$ cat src/rtl/mips_muldiv_unit.sv
// Iterative MULT/MULTU/DIV/DIVU unit with HI/LO registers and one-cycle MTHI/MTLO.
// Operands are reduced to magnitudes at start; signs are reapplied in the FIX state.
module mips_muldiv_unit #(
  parameter int WIDTH = 32
) (
  input  logic             clk,
  input  logic             rst_n,
  input  logic             Start,
  input  logic [2:0]       MDOp,
  input  logic [WIDTH-1:0] SrcA,
  input  logic [WIDTH-1:0] SrcB,
  output logic             Busy,
  output logic             Done,
  output logic [WIDTH-1:0] HI,
  output logic [WIDTH-1:0] LO
);
  localparam int CW = $clog2(WIDTH) + 1;

  typedef enum logic [1:0] {IDLE, RUN, FIX} state_t;

  state_t             r_state;
  logic               r_div, r_sa, r_sb;
  logic [WIDTH-1:0]   r_m;      // multiplicand or divisor magnitude
  logic [2*WIDTH-1:0] r_acc;    // {hi accumulator/remainder, multiplier/quotient}
  logic [CW-1:0]      r_cnt;

  logic               w_sgn;
  logic [WIDTH-1:0]   w_absa, w_absb;
  logic [WIDTH:0]     w_sum;
  logic [2*WIDTH-1:0] w_mul_nxt, w_div_nxt, w_prod;
  logic [WIDTH:0]     w_sh;
  logic               w_ge;
  logic [WIDTH-1:0]   w_dif, w_quo, w_rem;
  logic               w_dz;

  assign w_sgn  = ~MDOp[0];
  assign w_absa = (w_sgn && SrcA[WIDTH-1]) ? -SrcA : SrcA;
  assign w_absb = (w_sgn && SrcB[WIDTH-1]) ? -SrcB : SrcB;

  // Shift-add: add multiplicand into the upper half when the current multiplier bit is set.
  assign w_sum     = {1'b0, r_acc[2*WIDTH-1:WIDTH]} + {1'b0, (r_acc[0] ? r_m : {WIDTH{1'b0}})};
  assign w_mul_nxt = {w_sum, r_acc[WIDTH-1:1]};

  // Restoring divide: shift in the next dividend bit, subtract if it fits.
  assign w_sh      = {r_acc[2*WIDTH-1:WIDTH], r_acc[WIDTH-1]};
  assign w_ge      = (w_sh >= {1'b0, r_m});
  assign w_dif     = w_sh[WIDTH-1:0] - r_m;
  assign w_div_nxt = {(w_ge ? w_dif : w_sh[WIDTH-1:0]), r_acc[WIDTH-2:0], w_ge};

  // With a zero divisor the remainder path reproduces |dividend|, so the
  // remainder sign fix alone restores the captured SrcA.
  assign w_dz   = (r_m == '0);
  assign w_prod = (r_sa ^ r_sb) ? -r_acc : r_acc;
  assign w_quo  = w_dz ? '1 : ((r_sa ^ r_sb) ? -r_acc[WIDTH-1:0] : r_acc[WIDTH-1:0]);
  assign w_rem  = r_sa ? -r_acc[2*WIDTH-1:WIDTH] : r_acc[2*WIDTH-1:WIDTH];

  always_ff @(posedge clk or negedge rst_n) begin
    if (!rst_n) begin
      r_state <= IDLE;
      r_div   <= 1'b0;
      r_sa    <= 1'b0;
      r_sb    <= 1'b0;
      r_m     <= '0;
      r_acc   <= '0;
      r_cnt   <= '0;
      Busy    <= 1'b0;
      Done    <= 1'b0;
      HI      <= '0;
      LO      <= '0;
    end else begin
      Done <= 1'b0;
      case (r_state)
        IDLE: if (Start) begin
          if (!MDOp[2]) begin
            r_div   <= MDOp[1];
            r_sa    <= w_sgn & SrcA[WIDTH-1];
            r_sb    <= w_sgn & SrcB[WIDTH-1];
            r_m     <= MDOp[1] ? w_absb : w_absa;
            r_acc   <= {{WIDTH{1'b0}}, (MDOp[1] ? w_absa : w_absb)};
            r_cnt   <= '0;
            Busy    <= 1'b1;
            r_state <= RUN;
          end else if (MDOp == 3'b100) begin
            HI <= SrcA;
          end else if (MDOp == 3'b101) begin
            LO <= SrcA;
          end
        end
        RUN: begin
          r_acc <= r_div ? w_div_nxt : w_mul_nxt;
          r_cnt <= r_cnt + 1'b1;
          if (r_cnt == CW'(WIDTH - 1)) r_state <= FIX;
        end
        FIX: begin
          if (r_div) begin
            HI <= w_rem;
            LO <= w_quo;
          end else begin
            HI <= w_prod[2*WIDTH-1:WIDTH];
            LO <= w_prod[WIDTH-1:0];
          end
          Busy    <= 1'b0;
          Done    <= 1'b1;
          r_state <= IDLE;
        end
        default: r_state <= IDLE;
      endcase
    end
  end
endmodule

$ cat config.mk
export PLATFORM = asap7
export DESIGN_NAME = mips_muldiv_unit
export DESIGN_NICKNAME = d
export VERILOG_FILES = /design/src/rtl/mips_muldiv_unit.sv
export SDC_FILE = /design/constraint.sdc
export NUM_CORES = 1
export LEC_CHECK = 0
export ABC_AREA = 1
export BUFFER_PORTS_ARGS = -buffer_cell BUFx2_ASAP7_75t_R
export CORE_MARGIN = 1.2
export CORE_UTILIZATION = 45
export CORNER = BC
export CTS_CLUSTER_DIAMETER = 40
export DETAILED_ROUTE_END_ITERATION = 10
export HOLD_SLACK_MARGIN = 12.0
export RECOVER_POWER = 100
export SYNTH_ARGS = -nofsm -noshare
export SYNTH_HDL_FRONTEND = slang
export SYNTH_SLANG_ARGS = --single-unit
$ cat constraint.sdc
# times in ps, capacitances in fF
create_clock -name clk -period 320 [get_ports clk]
set_clock_uncertainty 15 [all_clocks]
set_input_delay 64 -clock clk [delete_from_list [all_inputs] [get_ports clk]]
set_output_delay 64 -clock clk [all_outputs]
set_load 1 [all_outputs]
==> flow_summary.yaml, run 1 <==
yosys:
  synth_seq_cells: 173
  yosysSeqAreaShare_pct: 20.2
  synth-async-reset-ratio_pct: 100
  netlist_area_um2: 325
  synthFlopType: "DFFASRHQNx1"
  synth_warnings: 1
  ys_types: 41
  synth_cells: 2889
  syn_area_per_cell_um2: 0.112
detailed_routing:
  drt-m2-wl_um: 3970
  wl_m4_um: 1820
  num_vias: 28100
  drt_drc_violations_left: 0
  wl_m3_um: 5040
  avgRoutedWirePerCell_um: 3.10
  finalWirelength_um: 11000
  via_per_inst: 7.92
  dr.first_iter.drc_count: 566
  firstDrtPassIters: 4
  antenna_left: 0
worst_setup_path:
  endpoint_kind: "flop"
  cp_max_fo: 8
  crit_type: "reg -> reg"
  cp.required_ps: 354
  arrival_ps: 360
  critPathMaxStageDelay_ps: 55
  crit_buf_inv: 5
  cp-start-kind: "flop"
  slowest_stage: "DFFASRHQNx1"
  cp_cell_sequence: "BUFx3 > BUFx3 > XNOR2x2 > NAND3x1 > NOR2x1 > NAND2x1 > OAI21x1 > AOI21x1 > NAND2x1 > INVx2 > BUFx6f > BUFx3 > AO21x1 > OAI21x1 > OAI21x1"
  crit_family: "buffers and inverters"
cts:
  cts_tree: "done"
  clkTransAtPathRegs_ps: 22
  clock_sinks: 173
  clk_path_buf_depth: 2
  htreeDepth: 4
  cts_made_buffers: 17
  insertion_delay_ps: 75
  root_buffer: "BUFx8"
final_layout:
  fillers: 3976
  finish.utilization_pct: 52.0
  fin_nets: 3359
  drive_above_1_share_pct: 26.5
  stdcell_area_um2: 368
  area_growth_pct: 13.5
  n_antenna_cell: 0
  final_cells: 3546
sta:
  hold_violations: 0
  setup_ws_ps: -6.33
  rsz0062_at_grt: "true"
  period_share_pct: 102
  min_period_ps: 326
  worstMarginPinSlew_ps: 191
  maxSlewHeadroom_pct: 40.4
  setup_viol: 19
  fmax_mhz: 3060
  drv_slew: 0
floorplan:
  pin_count: 136
  die_area_um2: 856
  core_area_um2: 709
  die_h_um: 29.3
  die_w_um: 29.3
  fp-row-count: 98
  start_util_pct: 45.8
pwr:
  power_mw: 14.6
  ir_drop_uv: 12700
  power_density_mw_per_mm2: 39600
  p_leak_nw: 216
place:
  place_area_um2: 353
  gp_congestion: 0.666
  dp_hpwl_um: 9170
  dpl.cell_count: 3462
  portBuffers: 135
min_path:
  hold_path.class: "in -> reg"
grt:
  overflow: 0
  grt.total_usage_pct: 15.0
  grt_max_degree: 55
  grt_pass1_wl_um: 15400
  grt_pass1_vias: 23800
status:
  violations: "setup timing"
  outcome: "complete, but fails checks"
run:
  maxCapViolCount: 0
## layer usage
| layer | GRT usage [%] | part of all wire, % |
|---|---|---|
| M3 | 28.3 | 46 |
| M2 | 35.9 | 36 |
| M5 | 2.00 | 1.6 |
| M6 | 0 | 0.064 |
| M7 | 0 | 0 |
| M4 | 7.29 | 17 |
## final timing paths
path / startpoint / end / slack [ps] / cells after the start
worst max-delay path: r_m[0] / r_acc[41] / -6 / 15
worst min register to register: LO[0] / LO[0] / 24 / 1
worst min-delay path: SrcA[18] / r_acc[18] / 15 / 5
min in group asynchronous: rst_n / r_m[14] / 31 / 4
worst max register to register: r_m[0] / r_acc[41] / -6 / 15
max in group asynchronous: rst_n / r_m[27] / 108 / 5
## Yosys cell counts, drive strengths merged, types with 4 or more instances
| library cell | n | area share (%) |
|---|---|---|
| AND2 | 121 | 3.3 |
| OR5 | 8 | 0.29 |
| OA22 | 26 | 1.2 |
| AOI22 | 34 | 1.5 |
| AOI21 | 149 | 5.4 |
| OR3 | 4 | 0.11 |
| AND3 | 72 | 1.9 |
| OA21 | 62 | 1.9 |
| NAND2 | 338 | 9.2 |
| NAND3 | 28 | 1.4 |
| OR4 | 12 | 0.38 |
| AO221 | 21 | 0.94 |
| AND5 | 8 | 0.29 |
| AOI211 | 7 | 0.38 |
| DFFASRHQN | 173 | 20 |
| OR2 | 9 | 0.24 |
| AO21 | 294 | 7.9 |
| BUF | 162 | 4.2 |
| NOR3 | 12 | 0.59 |
| AO22 | 8 | 0.32 |
| INV | 420 | 5.7 |
| AND4 | 38 | 1.2 |
| XNOR2 | 34 | 1.7 |
| OAI22 | 18 | 0.81 |
| XOR2 | 164 | 8.1 |
| OAI21 | 288 | 10 |
| NOR2 | 368 | 10 |
## cell usage in the layout, fill, tap and decap left out, types with 17 or more instances in the layout
| master | synthesis | final |
|---|---|---|
| NOR2x1 | 361 | 348 |
| AO21x1 | 294 | 294 |
| NAND3x1 | 28 | 28 |
| TIEHIx1 | 1 | 173 |
| BUFx2 | 109 | 168 |
| DFFASRHQNx1 | 173 | 173 |
| NAND2x1 | 332 | 323 |
| OAI22x1 | 18 | 18 |
| OA21x2 | 62 | 62 |
| INVx2 | 14 | 17 |
| AOI21x1 | 149 | 149 |
| XOR2x2 | 164 | 164 |
| AND2x2 | 121 | 121 |
| BUFx3 | 31 | 178 |
| AO221x1 | 21 | 21 |
| OA22x2 | 26 | 26 |
| BUFx6f | 9 | 21 |
| INVx1 | 406 | 402 |
| XNOR2x2 | 33 | 33 |
| AND4x1 | 38 | 38 |
| AND3x1 | 72 | 72 |
| OAI21x1 | 288 | 288 |
| NOR2x2 | 7 | 20 |
| AOI22x1 | 34 | 34 |
## stage by stage
stage / worst slack, ps / hold WS, ps / TNS (ps)
4_1_cts: 2.19 / 12.9 / 0
5_1_grt: -7.14 / 15.0 / -103
3_3_place_gp: 13.3 / 24.4 / 0
3_5_place_dp: 11.6 / 24.6 / 0
6_report: -6.33 / 14.8 / -67.0
2_1_floorplan: 16.6 / 21.9 / 0
## state kept, by name (all words and copies together) (netlist names)
register and cells:
r_state 2, LO 32, HI 32, r_m 32, Busy 1, Done 1, r_sb 1, r_div 1
r_acc 64, r_sa 1, r_cnt 6
## power breakdown
part | switching [mW] | leakage, nW | internal [mW]
Combinational | 6.45 | 188 | 5.03
Sequential | 0.581 | 20.6 | 1.46
Clock | 0.499 | 7.43 | 0.548
## what timing repair did
item,4_1_cts,5_1_grt
hold buffers,10,1
endpoints found under the hold margin,35,4
endpoints found under the setup margin,0,20
resized for setup,0,32
setup buffers,0,41
## logic make-up after synthesis
kind of cell / count (synthesis) / synth area share, %
DFF: 173 / 20.2
and+or+nand+nor: 1018 / 28.9
other: 1 / 0.0135
AOI/OAI and AO/OA: 912 / 30.9
xor gates and xnor gates: 198 / 9.79
buffers and inverters: 582 / 9.92
adders and majority gates: 5 / 0.247
## layout make-up
class,instances,area (um^2),area share [%]
multi-input cells,2133,228,61.9
flip-flops and latches,173,65.6,17.8
repair buffers,369,31.4,8.53
inverters,420,18.6,5.06
tie cells,173,7.57,2.05
well taps,246,7.17,1.95
clock buffers,17,5.31,1.44
clock inverters,15,4.56,1.24
## worst register-to-register path: stages, from the launching register on
cell	delay [ps]
DFFASRHQNx1	55
BUFx3	25
BUFx3	17
XNOR2x2	28
NAND3x1	16
NOR2x1	15
NAND2x1	13
OAI21x1	8
AOI21x1	13
NAND2x1	17
INVx2	13
BUFx6f	17
BUFx3	16
AO21x1	15
OAI21x1	12
OAI21x1	9
No activity file was read; power rests on OpenSTA's default activity.
==> run 2, diff against run 1 <==
--- a/config.mk
+++ b/config.mk
@@ -7,12 +7,16 @@
 export LEC_CHECK = 0
 export ABC_AREA = 1
 export BUFFER_PORTS_ARGS = -buffer_cell BUFx2_ASAP7_75t_R
+export CELL_PAD_IN_SITES_DETAIL_PLACEMENT = 1
+export CELL_PAD_IN_SITES_GLOBAL_PLACEMENT = 1
 export CORE_MARGIN = 1.2
 export CORE_UTILIZATION = 45
 export CORNER = BC
 export CTS_CLUSTER_DIAMETER = 40
 export DETAILED_ROUTE_END_ITERATION = 10
 export HOLD_SLACK_MARGIN = 12.0
+export MAX_ROUTING_LAYER = M5
+export PLACE_DENSITY_LB_ADDON = 0.1
 export RECOVER_POWER = 100
 export SYNTH_ARGS = -nofsm -noshare
 export SYNTH_HDL_FRONTEND = slang
==> flow_summary.yaml, run 2 (synthesized netlist as in run 1, its figures left out) <==
floorplan:
  fp-row-count: 98
  die_area_um2: 856
  die_h_um: 29.3
  start_util_pct: 45.8
  pin_count: 136
  die_w_um: 29.3
  core_area_um2: 709
grt:
  grt_pass1_vias: 24700
  grt_pass1_wl_um: 16200
  grt_max_degree: 75
  grt.total_usage_pct: 20.5
  overflow: 0
worst_setup_path:
  cp_cell_sequence: "INVx1 > MAJx2 > AO21x1 > INVx1 > OAI21x1 > AOI21x1 > NAND2x2 > BUFx6f > OAI21x1 > AOI21x1 > OAI21x1 > NAND2x1"
  cp_max_fo: 25
  crit_type: "reg -> reg"
  critPathMaxStageDelay_ps: 65
  cp.required_ps: 351
  cp-start-kind: "flop"
  crit_buf_inv: 3
  arrival_ps: 349
  crit_top_cell: "OAI21x1"
  crit_family: "compound AO/OA/AOI/OAI gates"
  endpoint_kind: "flop"
  slowest_stage: "DFFASRHQNx1"
cts:
  htreeDepth: 4
  clk_path_buf_depth: 2
  clock_sinks: 173
  clkTransAtPathRegs_ps: 14
  cts_made_buffers: 17
  insertion_delay_ps: 67
  root_buffer: "BUFx8"
  cts_tree: "done"
final_layout:
  drive_above_1_share_pct: 25.2
  top_register: "r_acc"
  area_growth_pct: 11.9
  final_cell_mix: "INVx1 (402), NOR2x1 (357), NAND2x1 (328)"
  n_antenna_cell: 0
  mostFrequentLayoutCell: "INVx1"
  largest_reg_flops: 64
  fin_nets: 3320
detailed_routing:
  num_vias: 28000
  via_per_inst: 7.98
  avgRoutedWirePerCell_um: 3.28
  finalWirelength_um: 11500
  firstDrtPassIters: 4
  wl_m4_um: 1630
  antenna_left: 0
  topRoutingLayerUsed: "M5"
  drt_drc_violations_left: 0
  dr.first_iter.drc_count: 475
  drt-m2-wl_um: 4440
  wl_m3_um: 5240
sta:
  min_period_ps: 318
  fmax_mhz: 3140
  hold_violations: 0
  maxSlewHeadroom_pct: 31.8
  setup_viol: 0
  drv_slew: 0
  fin_tns_setup_ps: 0
  worstMarginPinSlew_ps: 218
  hold_slack_ps: 18.5
  period_share_pct: 99.4
run:
  maxCapViolCount: 0
place:
  portBuffers: 135
  dp_hpwl_um: 9720
  gp_congestion: 0.810
min_path:
  hold_path.class: "in -> async"
pwr:
  ir_drop_uv: 12000
  p_leak_nw: 211
  power_density_mw_per_mm2: 39600
status:
  outcome: "finished, final reports clean"
==> run 2: repair_timing <==
action                                 CTS  global route
pin swaps                                0             5
setup buffers                            1            16
setup endpoints to repair               13            17
resized for setup                        0            12
hold buffers                             8             0
endpoints found under the hold margin   31             0
==> run 2: per-stage QoR <==
step	cell area [um^2]	utilization (%)	worst slack, ps	cells	total power, mW
after CTS	362	51.1	5.19	3491	14.2
final	363	51.3	2.01	3507	14.4
after global placement	352	49.7	7.53	3450	13.0
after global routing	363	51.3	-0.255	3507	14.8
after floorplan	332	-	16.6	3061	11.2
after detailed placement	352	49.7	0.432	3450	13.1
==> run 2: cell type report <==
type | count | area, um^2
inverters | 420 | 18.6
fillers | 5328 | 345
multi-input cells | 2133 | 227
repair buffers | 330 | 27.7
tie cells | 173 | 7.57
clock inverters | 15 | 4.01
flip-flops and latches | 173 | 65.6
clock buffers | 17 | 5.31
well taps | 246 | 7.17
==> run 2: where the power goes <==
part | internal (mW) | switching, mW | total [mW]
registers | 1.46 | 0.587 | 2.05
clock network | 0.539 | 0.483 | 1.02
logic | 4.87 | 6.46 | 11.3
==> run 2: worst register-to-register path, stage delays in order (launching register included) <==
cell	delay, ps
DFFASRHQNx1	65
INVx1	39
MAJx2	30
AO21x1	20
INVx1	10
OAI21x1	11
AOI21x1	13
NAND2x2	16
BUFx6f	25
OAI21x1	17
AOI21x1	17
OAI21x1	13
NAND2x1	11
==> run 2: path summary, 6_finish.rpt <==
kind	slack, ps	end	cells after the start	startpoint
worst max-delay path	2	r_acc[61]	12	r_acc[59]
worst min-delay path	18	r_acc[63]	3	rst_n
worst max register to register	2	r_acc[61]	12	r_acc[59]
worst min register to register	23	LO[0]	1	LO[0]
max in group asynchronous	147	HI[31]	4	rst_n
min in group clk	23	LO[0]	1	LO[0]
==> run 2: routing by layer <==
metal | track usage [%] | vias up
M2 | 38.4 | 15900
M6 | - | 0
M1 | - | 9957
M7 | - | -
M5 | 2.01 | 0
M4 | 6.56 | 165
M3 | 30.0 | 1955
==> run 3, diff against run 2 <==
==> constraint.sdc (replaced) <==
# times in ps, capacitances in fF
create_clock -name clk -period 320 [get_ports clk]
set_clock_uncertainty 15 [all_clocks]
set_input_delay 0 -clock clk [delete_from_list [all_inputs] [get_ports clk]]
set_output_delay 0 -clock clk [all_outputs]
set_load 1 [all_outputs]
==> flow_summary.yaml, run 3 (synthesized netlist as in run 1, its figures left out) <==
pwr:
  p_leak_nw: 236
  power_mw: 15.1
  ir_drop_uv: 11900
  power_density_mw_per_mm2: 37800
floorplan:
  pin_count: 136
  die_w_um: 29.3
  fp-row-count: 98
  die_h_um: 29.3
  start_util_pct: 45.8
  die_area_um2: 856
  core_area_um2: 709
final_layout:
  finish.utilization_pct: 56.4
  area_growth_pct: 23.1
  multi_input_area_um2: 228
  top_register: "r_acc"
  fin_nets: 3790
  mostFrequentLayoutCell: "BUFx2"
  n_antenna_cell: 0
  ff_latch_area_um2: 65.6
  drive_above_1_share_pct: 35.0
  fillers: 5750
  final_cell_mix: "BUFx2 (586), INVx1 (400), NOR2x1 (351)"
  largest_reg_flops: 64
sta:
  hold_slack_ps: 18.3
  period_share_pct: 100
  maxSlewHeadroom_pct: 41.6
  hold_violations: 0
  setup_viol: 2
  min_period_ps: 321
  fmax_mhz: 3120
  rsz0062_at_grt: "true"
  setup_ws_ps: -0.586
  fin_tns_setup_ps: -1.05
  drv_slew: 0
  worstMarginPinSlew_ps: 187
cts:
  cts_tree: "done"
  clock_sinks: 173
  clk_path_buf_depth: 2
  insertion_delay_ps: 69
  cts_made_buffers: 17
  htreeDepth: 4
  clkTransAtPathRegs_ps: 16
  root_buffer: "BUFx8"
place:
  portBuffers: 135
  dp_slack_ps: 3.37
  gp_congestion: 0.758
  dp_hpwl_um: 9760
worst_setup_path:
  arrival_ps: 352
  reg2reg_slack_ps: -0.5
  cp.required_ps: 352
  critPathMaxStageDelay_ps: 30
  regToRegEndpoint: "r_acc[59]"
  cp_cell_sequence: "BUFx2 > BUFx2 > BUFx2 > BUFx2 > BUFx2 > BUFx2 > INVx1 > AND3x2 > NAND2x1 > NOR2x1 > NAND2x1 > NOR2x1 > NAND2x1 > OAI21x1 > NAND2x1 > BUFx2 > AND2x2 > BUFx2 > OAI21x1 > BUFx2 > NAND2x1 > BUFx2 > AOI21x1 > BUFx2"
  ff2ff_path_depth: 15
  cp_max_fo: 5
  crit_top_cell: "BUFx2"
  cp-start-kind: "input port"
  crit_type: "in -> reg"
  slowest_stage: "AND3x2"
  reg2reg_from: "r_acc[0]"
  endpoint_kind: "flop"
detailed_routing:
  dr.first_iter.drc_count: 518
  finalWirelength_um: 12800
  via_per_inst: 7.73
  wl_m3_um: 5960
  drt-m2-wl_um: 4530
  num_vias: 30800
  antenna_left: 0
  drt_drc_violations_left: 0
  firstDrtPassIters: 5
  avgRoutedWirePerCell_um: 3.23
  wl_m4_um: 1890
status:
  violations: "setup timing"
  outcome: "complete, but fails checks"
grt:
  grt.total_usage_pct: 22.8
  grt_max_degree: 75
  grt_pass1_vias: 27800
  overflow: 0
  grt_pass1_wl_um: 18000
run:
  maxCapViolCount: 0
min_path:
  hold_path.class: "in -> async"
-- run 3: cell types whose count changed in the layout (fill, tap and decap cells not counted), moves of 2 or more --
cell     before  now
NOR2x1      357  351
NAND2x2      10   13
BUFx10        0    2
INVx2        18   20
BUFx6f       20   24
BUFx2       162  586
INVx1       402  400
BUFx3       148  187
NOR2x2       11   17
NAND2x1     328  325
-- run 3: layer usage --
metal / global-route usage, % / share of wire, % / up-vias
M7: - / 0 / -
M6: - / 0 / 0
M5: 4.11 / 3.4 / 0
M4: 7.40 / 15 / 237
M3: 34.2 / 46 / 2456
M2: 39.9 / 35 / 17200
M1: - / - / 10900
-- run 3: through the flow --
step,cells,area [um^2]
after global routing,3977,400
after detailed placement,3467,353
after CTS,3946,395
after floorplan,3061,332
final,3977,400
after global placement,3467,353
-- run 3: worst max-delay path: cells and delay by family --
| kind | cells | cell delay (ps) |
|---|---|---|
| buffers and inverters | 12 | 164 |
| and+or+nand+nor | 9 | 145 |
| AOI/OAI and AO/OA | 3 | 37 |
-- run 3: how the worst max path moves through the flow --
| stage | start | endpoint | slack [ps] | depth (start not counted) |
|---|---|---|---|---|
| 5_1_grt | r_m[17] | r_acc[0] | -3 | 14 |
| 2_1_floorplan | r_acc[0] | r_acc[47] | 17 | 15 |
| 3_5_place_dp | r_acc[0] | r_acc[54] | 3 | 15 |
| 6_report | SrcB[0] | r_acc[26] | -0.6 | 24 |
| 4_1_cts | r_acc[54] | r_acc[60] | 2 | 12 |
| 3_3_place_gp | r_acc[54] | r_acc[60] | 6 | 12 |
-- run 3: what timing repair did --
item	4_1_cts	5_1_grt
endpoints found under the hold margin	309	0
gates resized for setup	0	25
setup endpoints to repair	12	28
hold buffers	446	0
setup buffers	1	31
pin swaps	0	28
-- run 3: final cells by class --
type                       instances  area share (%)
clock buffer                      17            1.33
tie                              173            1.89
timing repair buffer             800            15.8
tap                              246            1.80
sequential                       173            16.4
clock inverter                    15            1.02
inverter                         420            4.67
multi-input combinational       2133            57.1
-- run 3: power breakdown --
part           switching, mW  total [mW]  internal, mW
logic                   6.76        12.1          5.33
clock network          0.493        1.04         0.543
registers              0.510        1.97          1.46
